--- src/rtl/issue_pair_reg.sv ---
// rtl/issue_pair_reg.sv - ID/EX pipeline register for a 2-way superscalar core with pair splitting
//
// Ports:
//   clk, rst            rising-edge clock, synchronous active-high reset
//   in_valid/in_ready   decode handshake for one instruction pair per cycle
//   a_*, b_*            decoded slot A / slot B fields (valid, op, operands, regs, wen)
//   ex_stall, flush     EX back-pressure and taken-branch kill
//   ex_a_*, ex_b_*      registered issue slots toward the two ALUs
//   split_count         saturating count of pairs that could not co-issue
//
// SPLIT_SAT is the counter ceiling; it stays at 16'hFFFF in the core and only
// exists so the saturation path can be exercised with a smaller ceiling.
module issue_pair_reg #(
  parameter int          XLEN      = 64,
  parameter int          RW        = 5,
  parameter logic [15:0] SPLIT_SAT = 16'hFFFF
) (
  input  logic            clk,
  input  logic            rst,
  input  logic            in_valid,
  output logic            in_ready,
  input  logic            a_vld,
  input  logic            b_vld,
  input  logic [3:0]      a_opr,
  input  logic [3:0]      b_opr,
  input  logic [XLEN-1:0] a_op1,
  input  logic [XLEN-1:0] a_op2,
  input  logic [XLEN-1:0] b_op1,
  input  logic [XLEN-1:0] b_op2,
  input  logic [RW-1:0]   a_rs1,
  input  logic [RW-1:0]   a_rs2,
  input  logic [RW-1:0]   a_rd,
  input  logic [RW-1:0]   b_rs1,
  input  logic [RW-1:0]   b_rs2,
  input  logic [RW-1:0]   b_rd,
  input  logic            a_wen,
  input  logic            b_wen,
  input  logic            ex_stall,
  input  logic            flush,
  output logic            ex_a_vld,
  output logic            ex_b_vld,
  output logic [3:0]      ex_a_opr,
  output logic [3:0]      ex_b_opr,
  output logic [XLEN-1:0] ex_a_op1,
  output logic [XLEN-1:0] ex_a_op2,
  output logic [XLEN-1:0] ex_b_op1,
  output logic [XLEN-1:0] ex_b_op2,
  output logic [RW-1:0]   ex_a_rd,
  output logic [RW-1:0]   ex_b_rd,
  output logic            ex_a_wen,
  output logic            ex_b_wen,
  output logic [15:0]     split_count
);

  // Slot B held back by a split, issued alone on the following cycle.
  logic            pend_vld;
  logic [3:0]      pend_opr;
  logic [XLEN-1:0] pend_op1;
  logic [XLEN-1:0] pend_op2;
  logic [RW-1:0]   pend_rd;
  logic            pend_wen;

  logic b_is_br;
  logic hazard;
  logic split;

  // Slot A source indices only matter to earlier stages; operands arrive already read.
  logic unused_rs;
  assign unused_rs = ^{a_rs1, a_rs2};

  // Branch compares 0111..1010 may only execute on the branch-capable ALU (slot A).
  assign b_is_br = (b_opr >= 4'd7) && (b_opr <= 4'd10);

  // Writes to x0 are discarded, so they never create a RAW dependency.
  assign hazard = a_wen && (a_rd != '0) && ((b_rs1 == a_rd) || (b_rs2 == a_rd));
  assign split  = a_vld && b_vld && (hazard || b_is_br);

  assign in_ready = !rst && !flush && !ex_stall && !pend_vld;

  always_ff @(posedge clk) begin
    if (rst) begin
      ex_a_vld    <= 1'b0;
      ex_b_vld    <= 1'b0;
      ex_a_opr    <= '0;
      ex_b_opr    <= '0;
      ex_a_op1    <= '0;
      ex_a_op2    <= '0;
      ex_b_op1    <= '0;
      ex_b_op2    <= '0;
      ex_a_rd     <= '0;
      ex_b_rd     <= '0;
      ex_a_wen    <= 1'b0;
      ex_b_wen    <= 1'b0;
      pend_vld    <= 1'b0;
      pend_opr    <= '0;
      pend_op1    <= '0;
      pend_op2    <= '0;
      pend_rd     <= '0;
      pend_wen    <= 1'b0;
      split_count <= '0;
    end else if (flush) begin
      // Only valids are killed; stale data behind a cleared valid is harmless.
      ex_a_vld <= 1'b0;
      ex_b_vld <= 1'b0;
      pend_vld <= 1'b0;
    end else if (ex_stall) begin
      // Hold everything, including the pending slot B.
    end else if (pend_vld) begin
      ex_a_vld <= 1'b1;
      ex_a_opr <= pend_opr;
      ex_a_op1 <= pend_op1;
      ex_a_op2 <= pend_op2;
      ex_a_rd  <= pend_rd;
      ex_a_wen <= pend_wen;
      ex_b_vld <= 1'b0;
      pend_vld <= 1'b0;
    end else if (in_valid) begin
      if (split) begin
        ex_a_vld <= 1'b1;
        ex_a_opr <= a_opr;
        ex_a_op1 <= a_op1;
        ex_a_op2 <= a_op2;
        ex_a_rd  <= a_rd;
        ex_a_wen <= a_wen;
        ex_b_vld <= 1'b0;
        pend_vld <= 1'b1;
        pend_opr <= b_opr;
        pend_op1 <= b_op1;
        pend_op2 <= b_op2;
        pend_rd  <= b_rd;
        pend_wen <= b_wen;
        if (split_count != SPLIT_SAT) begin
          split_count <= split_count + 16'd1;
        end
      end else if (!a_vld && b_vld) begin
        // Compact a lone slot B into slot A so a lone branch reaches the branch ALU.
        ex_a_vld <= 1'b1;
        ex_a_opr <= b_opr;
        ex_a_op1 <= b_op1;
        ex_a_op2 <= b_op2;
        ex_a_rd  <= b_rd;
        ex_a_wen <= b_wen;
        ex_b_vld <= 1'b0;
      end else begin
        ex_a_vld <= a_vld;
        ex_a_opr <= a_opr;
        ex_a_op1 <= a_op1;
        ex_a_op2 <= a_op2;
        ex_a_rd  <= a_rd;
        ex_a_wen <= a_wen;
        ex_b_vld <= b_vld;
        ex_b_opr <= b_opr;
        ex_b_op1 <= b_op1;
        ex_b_op2 <= b_op2;
        ex_b_rd  <= b_rd;
        ex_b_wen <= b_wen;
      end
    end else begin
      ex_a_vld <= 1'b0;
      ex_b_vld <= 1'b0;
    end
  end

endmodule

--- config.mk ---
export PLATFORM = ihp-sg13g2
export DESIGN_NAME = issue_pair_reg
export DESIGN_NICKNAME = d
export VERILOG_FILES = /design/src/rtl/issue_pair_reg.sv
export SDC_FILE = /design/constraint.sdc
export NUM_CORES = 1
export LEC_CHECK = 0
export BUFFER_PORTS_ARGS = -buffer_cell sg13g2_buf_2
export CAP_MARGIN = 5
export CORE_MARGIN = 35
export CORE_UTILIZATION = 40
export DETAILED_ROUTE_END_ITERATION = 10
export GPL_TIMING_DRIVEN = 0
export PLACE_DENSITY = 0.73
export SLEW_MARGIN = 10
export SYNTH_ARGS = -nofsm -noshare
export SYNTH_HDL_FRONTEND = slang
export SYNTH_SLANG_ARGS = --single-unit
--- constraint.sdc ---
create_clock -name clk -period 1.27 [get_ports clk]
set_clock_uncertainty 0.05 [all_clocks]
set_input_delay 0.0635 -clock clk [delete_from_list [all_inputs] [get_ports clk]]
set_output_delay 0.0635 -clock clk [all_outputs]
set_load 0.01 [all_outputs]
==> impl_metrics.csv, run 1 <==
group,metric,value,unit
cells_and_area,layout.nets,4277,
yosys,seq_area_frac_synth,51.5,%
yosys,yosys_warnings,1,
sta,slew_headroom,83.7,%
power_and_ir_drop,ir_drop,10.4,mV
power_and_ir_drop,power,0.0343,W
setup_path,worst_setup_path_start_kind,"flip-flop",
detailed_routing,postRouteWirelength,143000,um
sta,setup_viol,430,
power_and_ir_drop,p_per_area,553,nW/um^2
placed_design,gp_congestion,0.601,
cts,cts_max_level,3,
cells_and_area,fin_cells,3975,
cells_and_area,n_fill_cell,5030,
global_routing,grt_pass1_wl,196000,um
cts,clk_path_buf_depth,3,
global_routing,track_usage,11.6,%
detailed_routing,via_per_inst,5.73,
cts,clk_latency,300,ps
global_routing,grt_overflow,0,
detailed_routing,dr_total_vias,22800,
setup_path,worstPathRequired,1400,ps
detailed_routing,wl_metal3,63500,um
cells_and_area,drive_above_1_share,25.8,%
sta,hold_viol_final,0,
floorplan,dieHeight,391,um
cts,path_clk_slew,30,ps
floorplan,design.core.area,102000,sq um
setup_path,worst_setup_path_end_kind,"flip-flop",
floorplan,taps,0,
floorplan,ios,598,
detailed_routing,first_iter_violations,1652,
placed_design,hpwl,113000,um
detailed_routing,antenna_left,0,
detailed_routing,wl_per_cell,36.1,um
placed_design,placed_cells,3674,
detailed_routing,dr_wl_metal4,6960,um
global_routing,grt_max_degree,9,
detailed_routing,metal2Wirelength,72700,um
outcome,status,"finished with violations",
setup_path,cp.arrival,1670,ps
yosys,synthCells,2470,
sta,worst_slack,-265,ps
floorplan,rows,84,
cells_and_area,diodes,0,
flow_run,maxCapViolations,0,
detailed_routing,first_pass_iters,5,
floorplan,die_w,391,um
yosys,yosys_register_bits,433,
sta,period_share,121,%
sta,drv_fanout,0,
sta,slew_violations,0,
yosys,netlist-cell-type-count,31,
detailed_routing,drc_errors,0,
sta,max_freq,652,MHz
sta,rsz0062_at_grt,"true",
setup_path,critPathMaxFanout,8,
cts,clock-sinks,433,
floorplan,die-area,153000,sq um
placed_design,io_buffers,573,
cts,cts_buffers,64,
global_routing,grt_pass1_vias,22200,
cts,cts-root-buf,"buf_16",
setup_path,worstSetupPathType,"reg2reg",
yosys,syn_area_per_cell,16.7,sq um
worst_hold_path,hold_class,"in2reg",
sta,fin_crit,1530,ps
yosys,synthesis.area,41200,sq um
cts,cts_tree,"built",
outcome,failed_checks,"setup timing",
floorplan,start_util,40.4,%
power_and_ir_drop,leakagePower,3080,nW
cells_and_area,area_growth,50.8,%
sta,worstMarginPinSlew,410,ps
global_routing,antenna_found_initial,1,
[critical path, cell delays in order, from the launching register on]
cell and delay, ps:
dfrbpq_2 200, nor3_2 50, buf_2 90, and2_1 80, a221oi_1 210, buf_8 140
buf_1 90, buf_8 80, buf_8 60, buf_16 70, buf_16 70, mux2_1 160
and2_1 80
[flip-flops by register name, indices dropped and copies added, names as in the netlist, 5 cells and up]
register,cells
ex_b_op2,64
ex_b_rd,5
pend_rd,5
ex_a_rd,5
ex_a_op1,64
pend_op2,64
ex_b_op1,64
ex_a_op2,64
split_count,16
pend_op1,64
[cell usage after synthesis, drive strengths merged]
cell type	number	area share (%)
o21ai	280	6.2
nor2	20	0.35
and4	2	0.071
xnor2	1	0.035
inv	14	0.19
a21o	4	0.12
nand3b	2	0.062
dfrbpq	433	52
tiehi	1	0.018
mux2	147	6.5
nor3	10	0.27
buf	236	7.7
nand3	146	3.2
nand2	557	9.8
a21oi	292	6.5
a22oi	3	0.079
a221oi	3	0.11
nand4	12	0.32
xor2	10	0.35
and2	279	6.1
nand2b	3	0.066
nor4	4	0.13
and3	2	0.062
nor2b	9	0.20
[cell usage in the layout, fill, tap and decap left out, drive strengths merged, types with 9 or more instances in the layout]
master and count:
buf 1164, nand2 557, tiehi 433, dfrbpq 433, a21oi 292, o21ai 280
and2 279, mux2 147, nand3 146, dlygate4sd3 144, nor2 20, inv 15
nand4 12, xor2 10, nor3 10, nor2b 9
[cell families after synthesis]
group,synth area share [%]
simple gates,20.7
xor+xnor,0.388
mux,6.48
flops,51.5
compound gates,13.0
buf+inv,7.91
other cells,0.0176
[per-stage QoR]
| stage | cell area, sq um | worst slack [ps] | setup TNS (ps) | hold slack [ps] | util [%] |
|---|---|---|---|---|---|
| 2_1_floorplan | 44400 | -116 | -12420 | 112 | - |
| 3_3_place_gp | 49600 | -640 | -152010 | 196 | 48.7 |
| 3_5_place_dp | 51100 | -1390 | -374800 | 203 | 50.2 |
| 4_1_cts | 61100 | -226 | -56410 | 1.28 | 60.1 |
| 5_1_grt | 62100 | -327 | -101940 | 17.4 | 61.0 |
| 6_report | 62100 | -265 | -63140 | 66.1 | 61.0 |
[worst paths after layout]
path / depth (start not counted) / to / startpoint / slack, ps
worst max-delay path: 12 / ex_b_op2[4]$_SDFFE_PP0P_ / pend_vld$_SDFFE_PP0N_ / -260
worst min-delay path: 6 / ex_a_op1[38]$_SDFFE_PP0P_ / a_op1[38] / 70
worst max register to register: 12 / ex_b_op2[4]$_SDFFE_PP0P_ / pend_vld$_SDFFE_PP0N_ / -260
worst min register to register: 2 / pend_op2[40]$_SDFFE_PP0P_ / pend_op2[40]$_SDFFE_PP0P_ / 240
[per-layer routing]
| metal | part of all wire [%] | track usage [%] |
|---|---|---|
| Metal5 | 0.11 | 0 |
| Metal4 | 4.9 | 0.404 |
| Metal3 | 44 | 18.8 |
| Metal2 | 51 | 28.2 |
[power by group]
part / total (W) / internal (W) / switching (W)
registers: 0.0190 / 0.0189 / 0.000118
clock network: 0.0118 / 0.00755 / 0.00421
logic: 0.00351 / 0.00177 / 0.00174
[repair_timing]
| item | CTS | global route |
|---|---|---|
| hold buffers | 144 | 0 |
| endpoints found under the setup margin | 432 | 432 |
| endpoints found under the hold margin | 277 | 0 |
| pin swaps | 162 | 70 |
| setup buffers | 64 | 47 |
| resized for setup | 501 | 104 |
[layout make-up]
cell class,instances,area (sq um),area share [%]
Tie cell,433,3140,5.06
Multi-Input combinational cell,1786,17000,27.4
Clock buffer,66,2990,4.82
Clock inverter,1,5.44,0.00877
Sequential cell,433,21200,34.2
Inverter,14,76.2,0.123
Timing Repair Buffer,1021,13700,22.1
Buffer,221,3930,6.33
(Power assumes the default switching activity.)
==> run 2, diff against run 1 <==
--- a/config.mk
+++ b/config.mk
@@ -7,11 +7,13 @@
 export LEC_CHECK = 0
 export BUFFER_PORTS_ARGS = -buffer_cell sg13g2_buf_2
 export CAP_MARGIN = 5
+export CORE_ASPECT_RATIO = 1.75
 export CORE_MARGIN = 35
 export CORE_UTILIZATION = 40
 export DETAILED_ROUTE_END_ITERATION = 10
 export GPL_TIMING_DRIVEN = 0
 export PLACE_DENSITY = 0.73
+export RECOVER_POWER = 25
 export SLEW_MARGIN = 10
 export SYNTH_ARGS = -nofsm -noshare
 export SYNTH_HDL_FRONTEND = slang
==> impl_metrics.csv, run 2 (synthesized netlist as in run 1, its figures left out) <==
group,metric,value,unit
setup_path,worstSetupPathType,"reg2reg",
floorplan,ios,598,
detailed_routing,first_iter_violations,1745,
cts,clk_latency,290,ps
floorplan,die-area,155000,sq um
cells_and_area,layout_common_cells,"buf_2, nand2_1, tiehi",
detailed_routing,wl_per_cell,37.8,um
cts,path_clk_slew,30,ps
cells_and_area,regArea,21200,sq um
power_and_ir_drop,p_per_area,553,nW/um^2
detailed_routing,metal2Wirelength,76700,um
placed_design,post_dp_cell_area,51100,sq um
detailed_routing,drc_errors,0,
detailed_routing,postRouteWirelength,150000,um
floorplan,rows,111,
sta,max_freq,643,MHz
sta,hold_ws,-31.0,ps
cells_and_area,final_common_cell,"buf_2",
flow_run,maxCapViolations,0,
floorplan,taps,0,
setup_path,critPathMaxFanout,7,
placed_design,hpwl,118000,um
cells_and_area,area_growth,51.4,%
cts,cts_buffers,64,
global_routing,grt_overflow,0,
detailed_routing,wl_metal3,64600,um
detailed_routing,via_per_inst,5.91,
cells_and_area,final_util,61.3,%
floorplan,design.core.area,102000,sq um
outcome,status,"finished with violations",
power_and_ir_drop,ir_drop,23.4,mV
detailed_routing,antenna_left,0,
cts,clock-sinks,433,
placed_design,place_ws,-1360,ps
global_routing,antenna_found_initial,2,
cts,cts_max_level,3,
global_routing,grt_max_degree,9,
placed_design,io_buffers,573,
cts,clk_path_buf_depth,3,
detailed_routing,dr_total_vias,23500,
sta,rsz0062_at_grt,"true",
global_routing,grt_pass1_wl,205000,um
cells_and_area,multiInputGateArea,17300,sq um
setup_path,worst_setup_path_start_kind,"flip-flop",
cells_and_area,finish.instance_area,62300,sq um
cells_and_area,diodes,0,
sta,fin_setup_tns,-72810,ps
floorplan,die_w,313,um
global_routing,grt_pass1_vias,22800,
detailed_routing,dr_wl_metal4,8930,um
cells_and_area,layout.nets,4275,
global_routing,track_usage,12.2,%
setup_path,worst_setup_path_end_kind,"flip-flop",
sta,worstMarginPinSlew,430,ps
power_and_ir_drop,leakagePower,3050,nW
sta,drv_fanout,0,
cts,cts_hold_buf,151,
detailed_routing,first_pass_iters,5,
sta,setup_viol,431,
cells_and_area,drive_above_1_share,24.9,%
worst_hold_path,hold_class,"in2reg",
placed_design,gp_congestion,0.603,
sta,worst_slack,-284,ps
cts,cts-root-buf,"buf_16",
setup_path,cp.arrival,1660,ps
sta,hold_viol_final,1,
sta,slew_violations,0,
cts,cts_tree,"built",
sta,period_share,122,%
cells_and_area,n_fill_cell,5025,
detailed_routing,top_layer_used,"Metal5",
setup_path,worstPathRequired,1380,ps
outcome,failed_checks,"hold timing, setup timing",
sta,slew_headroom,82.9,%
floorplan,dieHeight,494,um
floorplan,start_util,40.5,%
sta,fin_crit,1550,ps
-- run 2: cell types whose count changed in the layout (fill, tap and decap cells not counted), moves of 7 or more --
cell and delta:
a21oi_2 +53, a21oi_1 -53, buf_16 +13, buf_2 -78, buf_1 +80, dlygate4sd3_1 +7
buf_8 -29
-- run 2: critical path, stage by stage (launching register included) --
cell and delay, ps:
dfrbpq_2 200, nor4_2 200, buf_8 130, buf_2 110, nand4_1 150, o21ai_1 270
buf_8 150, nand3_1 90, a21oi_2 80
-- run 2: path summary, 6_finish.rpt --
kind | slack [ps] | end | depth (start not counted) | from
hold / removal | -30 | pend_op1[14]$_SDFFE_PP0P_ | 3 | b_op1[14]
setup reg to reg | -280 | split_count[12]$_SDFFE_PP0P_ | 8 | pend_vld$_SDFFE_PP0N_
hold reg to reg | 240 | pend_op1[29]$_SDFFE_PP0P_ | 2 | pend_op1[29]$_SDFFE_PP0P_
setup / recovery | -280 | split_count[12]$_SDFFE_PP0P_ | 8 | pend_vld$_SDFFE_PP0N_
-- run 2: what timing repair did --
action,in CTS,in global routing
setup buffers,81,33
setup endpoints to repair,433,430
endpoints found under the hold margin,285,2
pin swaps,199,36
gates resized for setup,613,60
-- run 2: layout make-up --
cell class | count | area share (%)
inverters | 14 | 0.122
flip-flops and latches | 433 | 34.1
clock inverters | 1 | 0.00873
plain buffers | 212 | 5.74
repair buffers | 1028 | 22.5
multi-input cells | 1786 | 27.7
clock buffers | 66 | 4.80
tie cells | 433 | 5.04
-- run 2: stage by stage --
step	hold WS (ps)	std cells	total power (W)
6_report	-31.0	3973	0.0345
2_1_floorplan	112	2902	0.0207
3_3_place_gp	194	3475	0.0218
5_1_grt	-64.0	3973	0.0352
4_1_cts	-97.1	3962	0.0344
3_5_place_dp	196	3674	0.0220
-- run 2: routing by layer --
| metal | up-vias | track usage, % |
|---|---|---|
| Metal1 | 11200 | - |
| Metal2 | 11200 | 30.9 |
| Metal3 | 1064 | 18.5 |
| Metal4 | 9 | 0.638 |
| Metal5 | - | 0 |
-- run 2: power by group --
part	switching (W)	internal, W
logic	0.00182	0.00183
registers	0.000125	0.0189
clock network	0.00423	0.00755
total	0.00617	0.0283
